File: config.mk
export PLATFORM = asap7
export DESIGN_NAME = rob_cdb_arbiter_flat
export DESIGN_NICKNAME = d
export VERILOG_FILES = /design/src/rtl/rob_cdb_arbiter_if.sv /design/src/rtl/rob_cdb_arbiter.sv /design/src/flat_wrapper.sv
export SDC_FILE = /design/constraint.sdc
export NUM_CORES = 1
export LEC_CHECK = 0
export ABC_AREA = 1
export BUFFER_PORTS_ARGS = -buffer_cell BUFx2_ASAP7_75t_R
export CORE_MARGIN = 0.75
export CORE_UTILIZATION = 24
export CORNER = TC
export CTS_CLUSTER_SIZE = 24
export DETAILED_ROUTE_END_ITERATION = 10
export GPL_ROUTABILITY_DRIVEN = 0
export PLACE_DENSITY = 0.44
export SETUP_SLACK_MARGIN = 15.0
export SLEW_MARGIN = 0
export SYNTH_ARGS = -nofsm -noshare
export SYNTH_HDL_FRONTEND = slang
export SYNTH_SLANG_ARGS = --single-unit
File: constraint.sdc
# times in ps, capacitances in fF
create_clock -name clk -period 690 [get_ports clk]
set_input_delay 69 -clock clk [delete_from_list [all_inputs] [get_ports clk]]
set_output_delay 69 -clock clk [all_outputs]
set_load 1 [all_outputs]
File: src/rtl/rob_cdb_arbiter_if.sv
// Completion-bus bundle: FU requests in, registered CDB entry out.
// master = FU/ROB side, slave = arbiter.
interface rob_cdb_arbiter_if #(
  parameter int NUM_FU = 4,
  parameter int TAG_W  = 5,
  parameter int DATA_W = 64
);
  localparam int SRC_W = $clog2(NUM_FU);

  logic [NUM_FU-1:0]        fu_valid;
  logic [NUM_FU-1:0]        fu_ready;
  logic [NUM_FU*TAG_W-1:0]  fu_tag;
  logic [NUM_FU*DATA_W-1:0] fu_data;
  logic [NUM_FU-1:0]        fu_exc;

  logic              cdb_valid;
  logic              cdb_ready;
  logic [TAG_W-1:0]  cdb_tag;
  logic [DATA_W-1:0] cdb_data;
  logic              cdb_exc;
  logic [SRC_W-1:0]  cdb_src;

  modport master (
    output fu_valid, fu_tag, fu_data, fu_exc,
    output cdb_ready,
    input  fu_ready,
    input  cdb_valid, cdb_tag, cdb_data,
    input  cdb_exc, cdb_src
  );

  modport slave (
    input  fu_valid, fu_tag, fu_data, fu_exc,
    input  cdb_ready,
    output fu_ready,
    output cdb_valid, cdb_tag, cdb_data,
    output cdb_exc, cdb_src
  );
endinterface

File: src/rtl/rob_cdb_arbiter.sv
// Round-robin FU completion arbiter onto a registered CDB entry.
// ROB_CDB_PERF_EN adds stall/conflict performance counters.
module rob_cdb_arbiter #(
  parameter int NUM_FU = 4,
  parameter int TAG_W  = 5,
  parameter int DATA_W = 64
) (
  input  logic clk,
  input  logic rst,
  input  logic flush_i,
  rob_cdb_arbiter_if.slave bus
`ifdef ROB_CDB_PERF_EN
  ,
  output logic [31:0] perf_stall_cnt_o,
  output logic [31:0] perf_conflict_cnt_o
`endif
);
  localparam int SRC_W = $clog2(NUM_FU);

  typedef enum logic {EMPTY, FULL} state_e;

  state_e            state_q, state_d;
  logic [SRC_W-1:0]  rr_q, rr_d;
  logic [TAG_W-1:0]  tag_q, tag_d;
  logic [DATA_W-1:0] data_q, data_d;
  logic              exc_q, exc_d;
  logic [SRC_W-1:0]  src_q, src_d;

  logic              can_load;
  logic              req_hit;
  logic              gnt;
  logic [SRC_W-1:0]  gnt_idx;
  logic [NUM_FU-1:0] fu_ready_d;

  assign can_load = ~flush_i &
    ((state_q == EMPTY) | bus.cdb_ready);

  // Scan downward so the FU nearest rr_q wins.
  always_comb begin
    int idx;
    logic [SRC_W-1:0] sidx;
    req_hit = 1'b0;
    gnt_idx = '0;
    for (int k = NUM_FU - 1; k >= 0; k--) begin
      idx = int'(rr_q) + k;
      if (idx >= NUM_FU) idx = idx - NUM_FU;
      sidx = SRC_W'(idx);
      if (bus.fu_valid[sidx]) begin
        req_hit = 1'b1;
        gnt_idx = sidx;
      end
    end
    gnt = req_hit & can_load;
  end

  always_ff @(posedge clk or posedge rst) begin
    if (rst) begin
      state_q <= EMPTY;
      rr_q    <= '0;
      tag_q   <= '0;
      data_q  <= '0;
      exc_q   <= 1'b0;
      src_q   <= '0;
    end else begin
      state_q <= state_d;
      rr_q    <= rr_d;
      tag_q   <= tag_d;
      data_q  <= data_d;
      exc_q   <= exc_d;
      src_q   <= src_d;
    end
  end

  always_comb begin
    state_d = state_q;
    rr_d    = rr_q;
    tag_d   = tag_q;
    data_d  = data_q;
    exc_d   = exc_q;
    src_d   = src_q;
    if (flush_i) begin
      state_d = EMPTY;
    end else if (gnt) begin
      state_d = FULL;
      tag_d   = bus.fu_tag[int'(gnt_idx)*TAG_W +: TAG_W];
      data_d  = bus.fu_data[int'(gnt_idx)*DATA_W +: DATA_W];
      exc_d   = bus.fu_exc[gnt_idx];
      src_d   = gnt_idx;
      rr_d    = (gnt_idx == SRC_W'(NUM_FU - 1)) ?
                '0 : gnt_idx + 1'b1;
    end else if (state_q == FULL && bus.cdb_ready) begin
      state_d = EMPTY;
    end
  end

  always_comb begin
    fu_ready_d = '0;
    if (gnt && !rst) fu_ready_d[gnt_idx] = 1'b1;
  end

  assign bus.fu_ready  = fu_ready_d;
  assign bus.cdb_valid = (state_q == FULL);
  assign bus.cdb_tag   = tag_q;
  assign bus.cdb_data  = data_q;
  assign bus.cdb_exc   = exc_q;
  assign bus.cdb_src   = src_q;

`ifdef ROB_CDB_PERF_EN
  logic [31:0] stall_q, conf_q;
  logic        stall_ev, conf_ev;

  assign stall_ev = (|bus.fu_valid) & ~gnt;
  assign conf_ev  = ($countones(bus.fu_valid) >= 2);

  always_ff @(posedge clk or posedge rst) begin
    if (rst) begin
      stall_q <= '0;
      conf_q  <= '0;
    end else begin
      if (stall_ev && stall_q != 32'hFFFF_FFFF)
        stall_q <= stall_q + 32'd1;
      if (conf_ev && conf_q != 32'hFFFF_FFFF)
        conf_q <= conf_q + 32'd1;
    end
  end

  assign perf_stall_cnt_o    = stall_q;
  assign perf_conflict_cnt_o = conf_q;
`endif
endmodule

File: src/flat_wrapper.sv
// flat-port wrapper written by rule: the top's interface ports become plain ports
module rob_cdb_arbiter_flat 
#(
  parameter int NUM_FU = 4,
  parameter int TAG_W  = 5,
  parameter int DATA_W = 64
)
  (clk, rst, flush_i, bus_fu_valid, bus_fu_tag, bus_fu_data, bus_fu_exc, bus_cdb_ready, bus_fu_ready, bus_cdb_valid, bus_cdb_tag, bus_cdb_data, bus_cdb_exc, bus_cdb_src);
  rob_cdb_arbiter_if #(.NUM_FU(NUM_FU), .TAG_W(TAG_W), .DATA_W(DATA_W)) bus_i ();
  input  logic clk;
  input  logic rst;
  input  logic flush_i;
  input wire logic [$bits(bus_i.fu_valid)-1:0] bus_fu_valid;
  input wire logic [$bits(bus_i.fu_tag)-1:0] bus_fu_tag;
  input wire logic [$bits(bus_i.fu_data)-1:0] bus_fu_data;
  input wire logic [$bits(bus_i.fu_exc)-1:0] bus_fu_exc;
  input wire logic [$bits(bus_i.cdb_ready)-1:0] bus_cdb_ready;
  output wire logic [$bits(bus_i.fu_ready)-1:0] bus_fu_ready;
  output wire logic [$bits(bus_i.cdb_valid)-1:0] bus_cdb_valid;
  output wire logic [$bits(bus_i.cdb_tag)-1:0] bus_cdb_tag;
  output wire logic [$bits(bus_i.cdb_data)-1:0] bus_cdb_data;
  output wire logic [$bits(bus_i.cdb_exc)-1:0] bus_cdb_exc;
  output wire logic [$bits(bus_i.cdb_src)-1:0] bus_cdb_src;
  assign bus_i.fu_valid = bus_fu_valid;
  assign bus_i.fu_tag = bus_fu_tag;
  assign bus_i.fu_data = bus_fu_data;
  assign bus_i.fu_exc = bus_fu_exc;
  assign bus_i.cdb_ready = bus_cdb_ready;
  assign bus_fu_ready = bus_i.fu_ready;
  assign bus_cdb_valid = bus_i.cdb_valid;
  assign bus_cdb_tag = bus_i.cdb_tag;
  assign bus_cdb_data = bus_i.cdb_data;
  assign bus_cdb_exc = bus_i.cdb_exc;
  assign bus_cdb_src = bus_i.cdb_src;
  rob_cdb_arbiter #(.NUM_FU(NUM_FU), .TAG_W(TAG_W), .DATA_W(DATA_W)) u_core (.clk(clk), .rst(rst), .flush_i(flush_i), .bus(bus_i));
endmodule
File: asap7_excerpts/config.mk
# Excerpt of asap7/config.mk
# A value set with ?= is a default, which the design's own settings replace.
export DONT_USE_CELLS          = *x1p*_ASAP7* *xp*_ASAP7*
export DONT_USE_CELLS          += SDF* ICG*
export MIN_ROUTING_LAYER       ?= M2
export MIN_CLK_ROUTING_LAYER   ?= M4
export MAX_ROUTING_LAYER       ?= M7
File: asap7_excerpts/tech.lef
# Excerpt of asap7/lef/asap7_tech_1x_201209.lef
LAYER M2
  TYPE ROUTING ;
  DIRECTION HORIZONTAL ;
  WIDTH 0.018 ;
  PITCH 0.045 0.036 ;
END M2
LAYER M3
  TYPE ROUTING ;
  DIRECTION VERTICAL ;
  PITCH 0.036 ;
  WIDTH 0.018 ;
END M3
LAYER M4
  TYPE ROUTING ;
  DIRECTION HORIZONTAL ;
  PITCH 0.048 ;
  WIDTH 0.024 ;
END M4
LAYER M5
  TYPE ROUTING ;
  DIRECTION VERTICAL ;
  PITCH 0.048 ;
  WIDTH 0.024 ;
END M5
LAYER M6
  TYPE ROUTING ;
  DIRECTION HORIZONTAL ;
  PITCH 0.064 ;
  WIDTH 0.032 ;
END M6
LAYER M7
  TYPE ROUTING ;
  DIRECTION VERTICAL ;
  PITCH 0.064 ;
  WIDTH 0.032 ;
  TYPE ROUTING ;
  DIRECTION VERTICAL ;
END M7
# Excerpt of asap7/lef/asap7sc7p5t_28_R_1x_220121a.lef
SITE asap7sc7p5t
  CLASS CORE ;
  SIZE 0.054 BY 0.270 ;
END asap7sc7p5t
File: asap7_excerpts/setRC.tcl
# Excerpt of asap7/setRC.tcl
# kohm/um and fF/um, for estimates until the routed wires are extracted.
set_layer_rc -layer M2 -resistance 4.62311E-02 -capacitance 1.84542E-01
set_layer_rc -layer M3 -resistance 3.63251E-02 -capacitance 1.53955E-01
set_layer_rc -layer M4 -resistance 2.03083E-02 -capacitance 1.89434E-01
set_layer_rc -layer M5 -resistance 1.93005E-02 -capacitance 1.71593E-01
set_layer_rc -layer M6 -resistance 1.18619E-02 -capacitance 1.76146E-01
set_layer_rc -layer M7 -resistance 1.25311E-02 -capacitance 1.47030E-01
set_wire_rc -signal -resistance 3.23151E-02 -capacitance 1.73323E-01
set_wire_rc -clock -resistance 5.13971E-02 -capacitance 1.44549E-01
File: asap7_excerpts/cells.lib
/* Parts of the Liberty data used for synthesis and timing (excerpt, values as in the source).
   Cells: for some kinds of gate, the type with the most total area after synthesis of run 1. Some
   cells of the worst setup path after layout of run 1 are included. Some of that path's arcs have
   their delay table, with only the index points near the path's slews and loads. All files have the
   units and conditions of the first. Everything else is left out. */
/* asap7/lib/NLDM/asap7sc7p5t_AO_RVT_TT_nldm_211120.lib.gz */
library (asap7sc7p5t_AO_RVT_TT_nldm_211120) {
  delay_model : table_lookup;
  capacitive_load_unit (1,ff);
  leakage_power_unit : "1pW";
  time_unit : "1ps";
  voltage_unit : "1V";
  nom_temperature : 25;
  nom_voltage : 0.7;
  operating_conditions (PVT_0P7V_25C) {
    process : 1;
    temperature : 25;
    voltage : 0.7;
  }
  cell (AOI21x1_ASAP7_75t_R) {
    area : 0.11664;
    leakage_power () {
      value : 126.959;
    }
    pin (Y) {
      direction : output;
      function : "(!A1 * !B) + (!A2 * !B)";
      max_capacitance : 23.04;
    }
    pin (A1) {
      direction : input;
      capacitance : 1.11252;
    }
    pin (A2) {
      direction : input;
      capacitance : 0.963289;
    }
    pin (B) {
      direction : input;
      capacitance : 1.13437;
    }
  }
}
/* asap7/lib/NLDM/asap7sc7p5t_INVBUF_RVT_TT_nldm_220122.lib.gz */
library (asap7sc7p5t_INVBUF_RVT_TT_nldm_211120) {
  lu_table_template (delay_template_7x7_x1) {
    variable_1 : input_net_transition;
    variable_2 : total_output_net_capacitance;
  }
  cell (BUFx6f_ASAP7_75t_R) {
    area : 0.1458;
    pin (Y) {
      direction : output;
      function : "A";
      max_capacitance : 184.32;
      timing () {
        related_pin : "A";
        timing_sense : positive_unate;
        timing_type : combinational;
        cell_fall (delay_template_7x7_x1) {
          index_1 ("10, 20, 40, 80");
          index_2 ("11.52, 23.04, 46.08");
          values ( \
            "23.7036, 30.4251, 43.2495", \
            "27.2467, 33.9522, 46.7578", \
            "33.501, 40.2615, 53.0502", \
            "42.1747, 49.1103, 61.9839" \
          );
        }
      }
    }
    pin (A) {
      direction : input;
      capacitance : 1.20287;
    }
  }
  cell (INVx2_ASAP7_75t_R) {
    area : 0.05832;
    pin (Y) {
      direction : output;
      function : "!A";
      max_capacitance : 92.16;
      timing () {
        related_pin : "A";
        timing_sense : negative_unate;
        timing_type : combinational;
        cell_fall (delay_template_7x7_x1) {
          index_1 ("40, 80, 160");
          index_2 ("2.88, 5.76, 11.52, 23.04");
          values ( \
            "17.2747, 24.2315, 34.7631, 53.3924", \
            "22.9061, 32.6405, 46.77, 67.9027", \
            "30.1373, 43.4081, 62.7872, 91.71" \
          );
        }
      }
    }
    pin (A) {
      direction : input;
      capacitance : 1.19281;
    }
  }
}
/* asap7/lib/NLDM/asap7sc7p5t_OA_RVT_TT_nldm_211120.lib.gz */
library (asap7sc7p5t_OA_RVT_TT_nldm_211120) {
  cell (OAI21x1_ASAP7_75t_R) {
    area : 0.11664;
    leakage_power () {
      value : 140.085;
    }
    pin (Y) {
      direction : output;
      function : "(!A1 * !A2) + (!B)";
      max_capacitance : 46.08;
    }
    pin (A1) {
      direction : input;
      capacitance : 1.1124;
    }
    pin (A2) {
      direction : input;
      capacitance : 0.952497;
    }
    pin (B) {
      direction : input;
      capacitance : 1.25069;
    }
  }
}
/* asap7/lib/NLDM/asap7sc7p5t_SEQ_RVT_TT_nldm_220123.lib */
library (asap7sc7p5t_SEQ_RVT_TT_nldm_220123) {
  cell (DFFASRHQNx1_ASAP7_75t_R) {
    area : 0.37908;
    leakage_power () {
      value : 288.555;
    }
    pin (QN) {
      direction : output;
      function : "IQN";
      max_capacitance : 46.08;
    }
    pin (CLK) {
      direction : input;
      capacitance : 0.462899;
    }
    pin (D) {
      direction : input;
      capacitance : 0.561679;
    }
    pin (RESETN) {
      direction : input;
      capacitance : 0.73979;
    }
    pin (SETN) {
      direction : input;
      capacitance : 1.07945;
    }
    ff (IQN,IQNN) {
      clear : "!SETN";
      clocked_on : "CLK";
      next_state : "!D";
      preset : "!RESETN";
    }
  }
}
/* asap7/lib/NLDM/asap7sc7p5t_SIMPLE_RVT_TT_nldm_211120.lib.gz */
library (asap7sc7p5t_SIMPLE_RVT_TT_nldm_211120) {
  lu_table_template (delay_template_7x7_x1) {
    variable_1 : input_net_transition;
    variable_2 : total_output_net_capacitance;
  }
  cell (AND4x1_ASAP7_75t_R) {
    area : 0.10206;
    pin (Y) {
      direction : output;
      function : "(A * B * C * D)";
      max_capacitance : 46.08;
      timing () {
        related_pin : "D";
        timing_sense : positive_unate;
        timing_type : combinational;
        cell_rise (delay_template_7x7_x1) {
          index_1 ("160, 320");
          index_2 ("0.72, 1.44");
          values ( \
            "44.3207, 48.7929", \
            "52.2976, 57.1565" \
          );
        }
      }
    }
    pin (A) {
      direction : input;
      capacitance : 0.59462;
    }
    pin (B) {
      direction : input;
      capacitance : 0.552521;
    }
    pin (C) {
      direction : input;
      capacitance : 0.549304;
    }
    pin (D) {
      direction : input;
      capacitance : 0.567779;
    }
  }
  cell (NAND2x1_ASAP7_75t_R) {
    area : 0.08748;
    pin (Y) {
      direction : output;
      function : "(!A) + (!B)";
      max_capacitance : 46.08;
      timing () {
        related_pin : "B";
        timing_sense : negative_unate;
        timing_type : combinational;
        cell_rise (delay_template_7x7_x1) {
          index_1 ("40, 80, 160");
          index_2 ("0.72, 1.44, 2.88, 5.76");
          values ( \
            "17.7759, 22.5123, 29.8862, 41.8162", \
            "24.1527, 30.6965, 40.686, 55.8825", \
            "33.4962, 42.2914, 56.0224, 77.1194" \
          );
        }
      }
    }
    pin (A) {
      direction : input;
      capacitance : 0.990183;
    }
    pin (B) {
      direction : input;
      capacitance : 0.990331;
    }
  }
  cell (NAND3x1_ASAP7_75t_R) {
    area : 0.16038;
    leakage_power () {
      value : 116.986;
    }
    pin (Y) {
      direction : output;
      function : "(!A) + (!B) + (!C)";
      max_capacitance : 46.08;
    }
    pin (A) {
      direction : input;
      capacitance : 1.29358;
    }
    pin (B) {
      direction : input;
      capacitance : 1.26033;
    }
    pin (C) {
      direction : input;
      capacitance : 1.208;
    }
  }
  cell (NOR2x1_ASAP7_75t_R) {
    area : 0.08748;
    leakage_power () {
      value : 82.0628;
    }
    pin (Y) {
      direction : output;
      function : "(!A * !B)";
      max_capacitance : 46.08;
    }
    pin (A) {
      direction : input;
      capacitance : 1.00136;
    }
    pin (B) {
      direction : input;
      capacitance : 1.01718;
    }
  }
}
Word-level counts from Yosys, hierarchy flattened
Cells that the tools add are included.
- reductions and logical operators: 6
- bitwise gates (word level): 5
- equality and inequality tests: 1
- mux-type cells: 29
- $mul: 1
- add/sub/neg operators: 8
- magnitude comparators: 10
- shift operators: 2
- operator list (cell ; count):
    256-bit by 9-bit indexed part select with 64-bit output ; 1
    20-bit by 32-bit indexed part select with 5-bit output ; 1
    2-bit 2-to-1 mux ; 9
    2-bit by 3-bit less-than comparator with 1-bit output, second input constant ; 5
    1-bit 2-to-1 mux ; 13
    1-bit binary-select mux with 2-bit select ; 5
    3-bit greater-or-equal comparator, second input constant ; 3
    2-bit by 1-bit subtractor with 2-bit output, second input constant ; 4
    2-bit by 2-bit adder with 3-bit output, second input constant ; 2
    2-bit by 3-bit multiplier with 5-bit output, second input constant ; 1
    4-bit 2-to-1 mux ; 1
    2-bit by 1-bit adder with 3-bit output, second input constant ; 1
    2-bit by 3-bit greater-or-equal comparator with 1-bit output, second input constant ; 1
    1-bit logical AND ; 3
    3-bit nonzero test ; 1
    2-bit by 1-bit adder with 2-bit output, second input constant ; 1
    1-bit AND ; 2
    1-bit demux with 2-bit select ; 1
    2-bit equality test, second input constant ; 1
    2-bit by 1-bit greater-or-equal comparator with 1-bit output, second input constant ; 1
    1-bit inverter ; 2
    2-bit AND reduction ; 1
    1-bit logical NOT ; 1
    1-bit OR ; 1
- output and inout port bits: 77
- word-level logic and storage cells: 68
- bits of input ports: 288
- register bits: 75

Logic depth before layout (Yosys ltp)
Gate-level depths: netlist of run 1.
- word-level depth: 14
- mapped depth: 13
- gate-level depth less buffers: 12

Worst setup path after synthesis of run 1
Ideal clock, no wire load.
- path type: in2out
- start: input rst
- end: output bus_fu_ready[3]
- path slack: 240.1 ps
- buffers on the path: 0
- data arrival time: 380.9 ps
- stages on the path: 2
- cell sequence: INVx1 -> AND4x1
- longest elaborated chain between the ends: 3
- RTL lines (element ; line ; RTL):
    from (decl) ; flat_wrapper.sv:11 ; input logic rst;
    1-bit logical NOT (no source line) ; -- ;
    1-bit logical AND ; rob_cdb_arbiter.sv:98 ; if (gnt && !rst) fu_ready_d[gnt_idx] = 1'b1;
    4-bit 2-to-1 mux ; rob_cdb_arbiter.sv:98 ;
    to (decl) ; flat_wrapper.sv:18 ; output wire logic [$bits(bus_i.fu_ready)-1:0] bus_fu_ready;
No other way between the ends.

Worst setup path after layout of run 1
- start: register u_core.rr_q[0]
- end: output bus_fu_ready[3]
- longest elaborated chain between the ends: 14
- elaborated cells between the ends (all ways): 39
- those cells by class: add/sub: 7; order compare: 6; mux: 23; bitwise: 1; reduce/logical: 2
- RTL lines (element ; line ; RTL):
    from (decl) ; rob_cdb_arbiter.sv:23 ; logic [SRC_W-1:0] rr_q, rr_d;
    from (signal assigned) ; rob_cdb_arbiter.sv:66 ; rr_q <= rr_d;
    2-bit by 2-bit adder with 3-bit output ; rob_cdb_arbiter.sv:45 ; idx = int'(rr_q) + k;
    3-bit greater-or-equal comparator / 2-bit by 1-bit subtractor with 2-bit output (equally long branches) ; rob_cdb_arbiter.sv:46 ; if (idx >= NUM_FU) idx = idx - NUM_FU;
    2-bit 2-to-1 mux ; rob_cdb_arbiter.sv:46 ;
    1-bit binary-select mux with 2-bit select ; rob_cdb_arbiter.sv:48 ; if (bus.fu_valid[sidx]) begin
    1-bit 2-to-1 mux (not written as such) ; rob_cdb_arbiter.sv:48 ;
    2-bit 2-to-1 mux (4 in a row) ; rob_cdb_arbiter.sv:48 ;
    2-bit by 3-bit less-than comparator with 1-bit output (not written as such) / 2-bit by 1-bit greater-or-equal comparator with 1-bit output (equally long branches) ; rob_cdb_arbiter.sv:98 ;
    1-bit logical AND (not written as such) ; rob_cdb_arbiter.sv:98 ;
    1-bit 2-to-1 mux (not written as such) ; rob_cdb_arbiter.sv:98 ;
    1-bit demux with 2-bit select ; rob_cdb_arbiter.sv:98 ;
    4-bit 2-to-1 mux (*) ; rob_cdb_arbiter.sv:98 ;
Mark *: on every way between the ends. The rest lies on a longest branch, timed or not. The select of a mux whose other input is x is not followed.

Use of the excerpt's cells after synthesis of run 1
- cells by type (library cell ; count ; area (um^2)):
    DFFASRHQNx1 ; 75 ; 28.431
    AOI21x1 ; 218 ; 25.428
    NAND3x1 ; 122 ; 19.566
    OAI21x1 ; 127 ; 14.813
    NOR2x1 ; 152 ; 13.297
    NAND2x1 ; 22 ; 1.925
    BUFx6f ; 2 ; 0.292
    INVx2 ; 3 ; 0.175
    AND4x1 ; 1 ; 0.102
    types not in the excerpt (16) ; 212 ; 14.201
    all cells ; 934 ; 118.229

Slew, load and delay along the final worst setup path of run 1
Loads are pin plus wire capacitance. Wire resistance can move a delay away from a plain table lookup.
- path type: reg2out
- launch clock arrival: 57.0 ps
- arcs (library cell ; timing arc ; transitions ; wire delay to the input (ps) ; input slew (ps) ; fanout ; output load (fF) ; cell delay (ps) ; arrival at the output (ps)):
    DFFASRHQNx1 ; CLK->QN ; rise->rise ; 0.0 ; 16.0 ; 12 ; 13.92 ; 116.1 ; 173.1
    INVx2 ; A->Y ; rise->fall ; 1.5 ; 136.9 ; 6 ; 7.11 ; 44.2 ; 218.8
    NAND2x1 ; B->Y ; fall->rise ; 0.6 ; 54.5 ; 2 ; 2.09 ; 29.1 ; 248.5
    AOI21x1 ; A2->Y ; rise->fall ; 0.2 ; 32.9 ; 2 ; 2.22 ; 18.1 ; 266.8
    NOR2x1 ; A->Y ; fall->rise ; 0.1 ; 33.0 ; 3 ; 2.74 ; 24.9 ; 291.8
    AND2x2 ; B->Y ; rise->rise ; 0.1 ; 30.9 ; 1 ; 1.10 ; 26.0 ; 318.0
    AOI21x1 ; A2->Y ; rise->fall ; 0.1 ; 10.7 ; 3 ; 3.38 ; 16.8 ; 334.8
    BUFx6f ; A->Y ; fall->fall ; 0.2 ; 28.7 ; 30 ; 40.53 ; 39.2 ; 374.3
    INVx4 ; A->Y ; fall->rise ; 6.7 ; 61.7 ; 2 ; 2.23 ; 16.3 ; 397.3
    BUFx6f ; A->Y ; rise->rise ; 0.1 ; 18.4 ; 70 ; 96.95 ; 64.1 ; 461.4
    AND4x1 ; D->Y ; rise->rise ; 6.1 ; 169.5 ; 1 ; 0.63 ; 44.2 ; 511.7
    BUFx2 ; A->Y ; rise->rise ; 0.0 ; 15.9 ; 1 ; 1.40 ; 20.7 ; 532.5
- data arrival time: 532.7 ps
- data required time: 621.0 ps
- path slack: 88.3 ps

==> results of run 1 <==
[layout make-up]
cell class,count,area share
clock buffers,14,0.01375
multi-input cells,670,0.5190
flip-flops and latches,75,0.1889
well taps,162,0.03138
inverters,102,0.03041
tie cells,75,0.02179
clock inverters,1,0.0006780
repair buffers,382,0.1941
[worst paths after layout]
| check | endpoint | slack (ps) |
|---|---|---|
| max in group asynchronous | u_core.bus.cdb_data[36] | 524 |
| worst min register to register | u_core.bus.cdb_src[0] | 59 |
| worst max register to register | u_core.bus.cdb_data[42] | 145 |
| worst min-delay path | u_core.bus.cdb_valid | 34 |
| min in group asynchronous | u_core.bus.cdb_data[2] | 35 |
| worst max-delay path | bus_fu_ready[3] | 88 |
[cell families after synthesis]
| logic type | count (synthesis) | synth area share |
|---|---|---|
| and+or+nand+nor | 318 | 0.3137 |
| AOI/OAI and AO/OA | 350 | 0.3442 |
| xor gates and xnor gates | 2 | 0.002836 |
| DFF | 75 | 0.2405 |
| other | 1 | 0.0003700 |
| buffers and inverters | 188 | 0.09841 |
[critical path, stage by stage (launching register included)]
cell	delay, ps
DFFASRHQNx1	116
INVx2	44
NAND2x1	29
AOI21x1	18
NOR2x1	25
AND2x2	26
AOI21x1	17
BUFx6f	39
INVx4	16
BUFx6f	64
AND4x1	44
BUFx2	21
[metal layers]
metal / up-vias / global-route usage / share of wire
M2: 5298 / 0.1771 / 0.38
M3: 564 / 0.1557 / 0.45
M7: - / 0 / 0
M6: 0 / 0 / 0
M4: 243 / 0.03333 / 0.084
M5: 0 / 0.04116 / 0.085
M1: 3787 / - / -
[cell usage in the layout (no fill, tap or decap), drive strengths merged]
cell type / n
BUF: 396
AOI21: 218
NOR2: 155
OAI21: 127
NAND3: 122
INV: 103
DFFASRHQN: 75
TIEHI: 75
NAND2: 25
AND3: 9
AND2: 4
AO21: 4
OR4: 1
XOR2: 1
XNOR2: 1
OR3: 1
OA21: 1
AND4: 1
[synth_stat cells (all sizes together)]
cell type    n
AND2         4
AND3         9
AND4         1
AO21         4
AOI21      218
BUF         86
DFFASRHQN   75
INV        102
NAND2       25
NAND3      122
NOR2       155
OA21         1
OAI21      127
OR3          1
OR4          1
TIEHI        1
XNOR2        1
XOR2         1
[registers in the layout, indices dropped and copies added, names as in the netlist]
name / cells
u_core.rr_q: 2
u_core.bus.cdb_exc: 1
u_core.bus.cdb_data: 64
u_core.bus.cdb_tag: 5
u_core.bus.cdb_valid: 1
u_core.bus.cdb_src: 2
[per-stage QoR]
stage	hold slack (ps)	worst slack, ps
2_1_floorplan	56.20	240.1
3_3_place_gp	58.91	142.1
3_5_place_dp	59.64	142.0
4_1_cts	28.89	73.10
5_1_grt	29.80	60.17
6_report	33.89	88.33
==> results.toml, run 1 <==
[clock_tree]
htree_levels = 3
cts_buffer_depth = 2
postCtsSetupBuffers = 0
cts-root-buf = "BUFx8"
holdBufCountCts = 0
cts_resized = 0
clkTransAtPathRegs_ps = 17
cts_tree = "done"
clock-sinks = 75
clk_latency_ps = 57
numCtsBuffers = 9

[global_routing]
grt_pass1_wl_um = 5626
grt-ovfl-total = 0
grt_max_degree = 123
grt_use_total = 0.08254
grt_pass1_vias = 9837

[hold_path]
min_path_type = "input port to flip-flop"
whs_path_depth = 3
hp-start = "flush_i"

[setup_path]
cp_max_fo = 70
crit_type = "flip-flop to output port"
cp_data_arrival_time_ps = 533
crit_path_start = "u_core.rr_q[0]"
reg2reg_depth = 12
cp.required_ps = 621
reg2reg_from = "u_core.rr_q[0]"
crit_path_end_kind = "output port"
start_kind = "flip-flop"

[outcome]
status = "finished, final reports clean"

[floorplanning]
rows = 81
die_x_um = 23.70
core-area_sq_um = 484.2
start_util = 0.2442
die_h_um = 23.70
io_pins = 365
die-area_sq_um = 561.5

[timing]
tightestPinTransition_ps = 242.0
max_freq_mhz = 1662
finalCriticalPeriod_ps = 601.7
slew_headroom = 0.2439
clock_skew_ps = 3.297
maxSlewViolCount = 0
setup_tns_ps = 0
rsz0062_at_grt = "false"
finalHoldViolations = 0
final.period_utilization = 0.8720
setup_viol = 0

[synth]
synthesis.area_sq_um = 118.2
syn_avg_cell_area_sq_um = 0.1266
ys_ff_latch = 75
ys_seq_area_frac = 0.2405
synthTopCellsByArea = "DFFASRHQNx1, AOI21x1, NAND3x1"
netlist.top_cell.by_area = "DFFASRHQNx1"
synth_top_area_frac = 0.2405
netlist-cell-type-count = 25
yosysWarningCount = 1
netlist_instances = 934

[routing]
route.detailed.drc = 0
first_iter_violations = 108
first_pass_iters = 3
wl_um = 3800
vias = 9892
dr_wl_m3_um = 1704
ant_nets = 0
wl_m4_um = 319
wl_m2_um = 1452
vias_per_cell = 6.679
wl_per_cell_um = 2.566

[cells_and_area]
nNetsFinal = 1603
multi_input_area_sq_um = 78.12
syn2layout_area_growth_pct = 27.32
nFillCells = 2467
fin_util = 0.3109
regArea_sq_um = 28.43
fin_area_sq_um = 150.5
antenna_cells = 0
drive_above_1_share = 0.3139
fin_cells = 1481

[place]
portBuffers = 364
placed_area_sq_um = 147.9
hpwl_um = 2802
dp_cells = 1465

[job]
cap_violations = 0
Power of run 1 is left out: the tool's default activity adds up to more than one toggle a clock period on the data nets, which glitch-free logic cannot reach.
==> run 2, diff against run 1 <==
--- a/config.mk
+++ b/config.mk
@@ -7,13 +7,15 @@
 export LEC_CHECK = 0
 export ABC_AREA = 1
 export BUFFER_PORTS_ARGS = -buffer_cell BUFx2_ASAP7_75t_R
+export CELL_PAD_IN_SITES_DETAIL_PLACEMENT = 1
+export CELL_PAD_IN_SITES_GLOBAL_PLACEMENT = 1
 export CORE_MARGIN = 0.75
 export CORE_UTILIZATION = 24
 export CORNER = TC
 export CTS_CLUSTER_SIZE = 24
 export DETAILED_ROUTE_END_ITERATION = 10
 export GPL_ROUTABILITY_DRIVEN = 0
-export PLACE_DENSITY = 0.44
+export PLACE_DENSITY = 0.55
 export SETUP_SLACK_MARGIN = 15.0
 export SLEW_MARGIN = 0
 export SYNTH_ARGS = -nofsm -noshare
==> run 2 against run 1 <==
Setup slack worse by 67 ps. Die area did not move. Wire length grew 0.26%. Count of clock-buffer cells in the layout up 1. Hold slack lost 5.8 ps. Maximum frequency fell by 10%. Critical path depth rose by 3. Clock skew shrank 0.56 ps. Register-to-register slack worse by 120 ps. First-iteration DRC count rose by 7.4%. Final cell count grew 0.20%. Sequential share of layout area fell by 0.19 points. Critical path type is now flip-flop to flip-flop. Largest cell class unchanged.
==> results.toml, run 2 (synthesis results as in run 1) <==
[floorplanning]
core-area_sq_um = 484.2
die_h_um = 23.70
rows = 81
die_x_um = 23.70
start_util = 0.2442
io_pins = 365
die-area_sq_um = 561.5

[timing]
setup_viol = 0
max_freq_mhz = 1496
hold_ws_ps = 28.04
slew_headroom = 0.0005650
finalCriticalPeriod_ps = 668.4
clock_skew_ps = 2.738
maxSlewViolCount = 0
final.period_utilization = 0.9687
finalHoldViolations = 0
tightestPinTransition_ps = 319.8
setup_tns_ps = 0
rsz0062_at_grt = "false"

[cells_and_area]
nNetsFinal = 1605
layout_commonest_cell = "BUFx2"
layout_common_cells = "BUFx2, AOI21x1, NOR2x1"
antenna_cells = 0
largest_reg_flops = 64
syn2layout_area_growth_pct = 28.61
fin_area_sq_um = 152.1
drive_above_1_share = 0.3147

[setup_path]
cp_cell_sequence = "INVx2 > NAND2x1 > AOI21x1 > NOR2x1 > INVx1 > AOI21x1 > NOR2x2 > BUFx10 > BUFx24 > BUFx24 > OAI21x1 > AOI21x1 > NOR2x1 > AOI21x1"
cp_data_arrival_time_ps = 717
cp_max_fo = 67
reg2reg_depth = 14
regToRegSetupSlack_ps = 22
cp_top_family = "buffers and inverters"
crit_type = "flip-flop to flip-flop"
reg2reg_from = "u_core.rr_q[0]"
crit_path_end_kind = "flip-flop"
cp_slowest_stage_delay_ps = 116
critical_path.most_common_cell = "AOI21x1"
crit_buf_inv = 5
cp.required_ps = 738
r2r_end = "u_core.bus.cdb_data[21]"
cp_slowest_cell = "DFFASRHQNx1"
start_kind = "flip-flop"

[routing]
wl_um = 3810
vias_per_cell = 6.766
vias = 10040
wl_m2_um = 1470
first_iter_violations = 116
wl_m4_um = 315
route.detailed.drc = 0
ant_nets = 0
first_pass_iters = 6
wl_per_cell_um = 2.567
dr_wl_m3_um = 1735

[clock_tree]
numCtsBuffers = 9
clock-sinks = 75
clkTransAtPathRegs_ps = 16
cts_resized = 0
cts_tree = "done"
clk_latency_ps = 57
holdBufCountCts = 0
cts-root-buf = "BUFx8"
cts_buffer_depth = 2
htree_levels = 3
postCtsSetupBuffers = 0

[job]
cap_violations = 0

[hold_path]
min_path_type = "input port to asynchronous set/reset pin"

[outcome]
status = "finished, final reports clean"

[global_routing]
grt_max_degree = 124
grt_pass1_vias = 10060
grt_use_total = 0.08200
grt_pass1_wl_um = 5682
grt-ovfl-total = 0

[place]
hpwl_um = 2838
placed_area_sq_um = 147.6
portBuffers = 364
[run 2: changes by cell type in the layout (fill, tap and decap cells not counted)]
cell	before	now
INVx2	3	2
BUFx10	4	3
BUFx6f	7	6
BUFx24	1	5
INVx3	1	2
BUFx8	9	10
INVx1	97	98
INVx5	1	0
[run 2: cell type report]
type | instances | area (sq um)
Clock buffer | 15 | 2.245
Clock inverter | 1 | 0.07290
Fill cell | 2864 | 332.1
Inverter | 102 | 4.564
Multi-Input combinational cell | 670 | 78.12
Sequential cell | 75 | 28.43
Tap cell | 162 | 4.724
Tie cell | 75 | 3.281
Timing Repair Buffer | 384 | 30.62
[run 2: worst max-delay path by stage]
stage,from,endpoint,slack [ps],cells past startpoint
2_1_floorplan,rst,bus_fu_ready[3],240,2
3_3_place_gp,u_core.rr_q[0],bus_fu_ready[0],146,12
3_5_place_dp,u_core.rr_q[0],bus_fu_ready[0],139,12
4_1_cts,u_core.rr_q[0],bus_fu_ready[0],71,12
5_1_grt,u_core.rr_q[0],u_core.bus.cdb_data[56],38,14
6_report,u_core.rr_q[0],u_core.bus.cdb_data[21],22,14
[run 2: metal layers]
metal	up-vias	share of wire	GRT usage
M2	5455	0.39	0.1763
M1	3791	-	-
M3	555	0.46	0.1554
M6	0	0	0
M7	-	0	0
M5	2	0.076	0.03711
M4	238	0.083	0.03547
[run 2: metrics by stage]
stage | std cells | util | setup WS (ps)
after floorplan | 1008 | - | 240.1
after global routing | 1484 | 0.3140 | 38.27
after global placement | 1463 | 0.3047 | 145.8
after detailed placement | 1463 | 0.3047 | 139.3
final | 1484 | 0.3140 | 21.60
after CTS | 1479 | 0.3095 | 71.40
Power of run 2 is left out for the same reason.
==> run 3, diff against run 2 <==
--- a/config.mk
+++ b/config.mk
@@ -12,6 +12,7 @@
 export CORE_MARGIN = 0.75
 export CORE_UTILIZATION = 24
 export CORNER = TC
+export CTS_BUF_LIST = BUFx2_ASAP7_75t_R
 export CTS_CLUSTER_SIZE = 24
 export DETAILED_ROUTE_END_ITERATION = 10
 export GPL_ROUTABILITY_DRIVEN = 0
==> run 3 against run 2 <==
The run now ends with slew limit unresolved. Core utilization decreased by 0.063 points. Via count increased by 0.73%. Critical path depth unchanged. Wire length about the same. Register-to-register slack improved by 6 ps. Final cell count increased by 0.81%. Sequential share of layout area about the same. Global-route usage about the same. Non-clock buffer count increased by 12. First-iteration DRC count decreased by 10%.
==> results.toml, run 3 (synthesis results as in run 1) <==
[routing]
wl_per_cell_um = 2.549
wl_um = 3813
first_pass_iters = 4
vias = 10110
vias_per_cell = 6.761
route.detailed.drc = 0
first_iter_violations = 104
ant_nets = 0

[cells_and_area]
fin_area_sq_um = 151.7
drive_above_1_share = 0.3208
largest_reg_flops = 64
nNetsFinal = 1617
antenna_cells = 0
layout_commonest_cell = "BUFx2"
fin_util = 0.3134
syn2layout_area_growth_pct = 28.35
layout_common_cells = "BUFx2, AOI21x1, NOR2x1"

[place]
placed_area_sq_um = 147.6
portBuffers = 364
hpwl_um = 2838

[global_routing]
grt_pass1_wl_um = 5674
grt_pass1_vias = 10070
grt-ovfl-total = 0
grt_max_degree = 124
grt_use_total = 0.08193

[timing]
setup_viol = 0
rsz0062_at_grt = "false"
slew_headroom = -0.04856
clock_skew_ps = 6.400
final.period_utilization = 0.9604
maxSlewViolCount = 22
tightestPinTransition_ps = 335.5
finalCriticalPeriod_ps = 662.7
setup_tns_ps = 0
max_freq_mhz = 1509
finalHoldViolations = 0

[setup_path]
cp.required_ps = 759
crit_path_end_kind = "flip-flop"
crit_type = "flip-flop to flip-flop"
cp_max_fo = 67
cp_data_arrival_time_ps = 731
start_kind = "flip-flop"

[floorplanning]
start_util = 0.2442
core-area_sq_um = 484.2
die-area_sq_um = 561.5
die_h_um = 23.70
die_x_um = 23.70
io_pins = 365
rows = 81

[clock_tree]
cts_resized = 0
numCtsBuffers = 9
htree_levels = 3
holdBufCountCts = 1
postCtsSetupBuffers = 0
cts_tree = "done"
clock-sinks = 75
cts-root-buf = "BUFx2"
clkTransAtPathRegs_ps = 39
clk_latency_ps = 75
cts_buffer_depth = 2

[hold_path]
min_path_type = "input port to flip-flop"

[job]
cap_violations = 0

[outcome]
status = "finished, violations left"
violations = "slew limit"
[run 3: changes by cell type in the layout (fill, tap and decap cells not counted), sizes merged]
| cell | previous run | this run |
|---|---|---|
| INV | 103 | 105 |
| BUF | 399 | 409 |
[run 3: final timing paths]
kind	start	to	slack [ps]	cells after the start
hold reg to reg	u_core.bus.cdb_src[0]	u_core.bus.cdb_src[0]	58	1
setup / recovery	u_core.rr_q[0]	u_core.bus.cdb_data[56]	27	14
max in group asynchronous	rst	u_core.bus.cdb_data[35]	536	4
min in group asynchronous	rst	u_core.bus.cdb_data[13]	22	3
hold / removal	bus_fu_exc[1]	u_core.bus.cdb_exc	11	3
setup reg to reg	u_core.rr_q[0]	u_core.bus.cdb_data[56]	27	14
[run 3: metal layers]
metal,GRT usage,routed length [um],vias to the layer above
M4,0.03554,318,242
M7,0,0,-
M3,0.1548,1740,555
M1,-,-,3815
M6,0,0,0
M2,0.1759,1468,5500
M5,0.03791,286,2
[run 3: layout make-up]
type,count,area (sq um)
fill,2878,332.5
multi-input combinational,670,78.12
timing repair buffer,396,31.49
sequential,75,28.43
tap,162,4.724
inverter,102,4.564
tie,75,3.281
clock buffer,13,0.9477
clock inverter,3,0.1895
[run 3: stage by stage]
stage	hold WS (ps)	std cells	setup slack, ps
floorplan	56.20	1008	240.1
global placement	58.68	1463	145.8
detailed placement	58.69	1463	139.3
CTS	0.1360	1480	42.12
global route	0.06141	1496	35.17
finish	10.58	1496	27.32
[run 3: worst max-delay path, cell delays in order, from the launching register on]
cell	delay, ps
DFFASRHQNx1	122
INVx2	46
NAND2x1	30
AOI21x1	19
NOR2x1	25
INVx1	14
AOI21x1	27
NOR2x2	22
BUFx10	28
BUFx24	27
BUFx24	80
OAI21x1	36
AOI21x1	20
NOR2x1	18
AOI21x1	11
Power of run 3 is left out for the same reason.
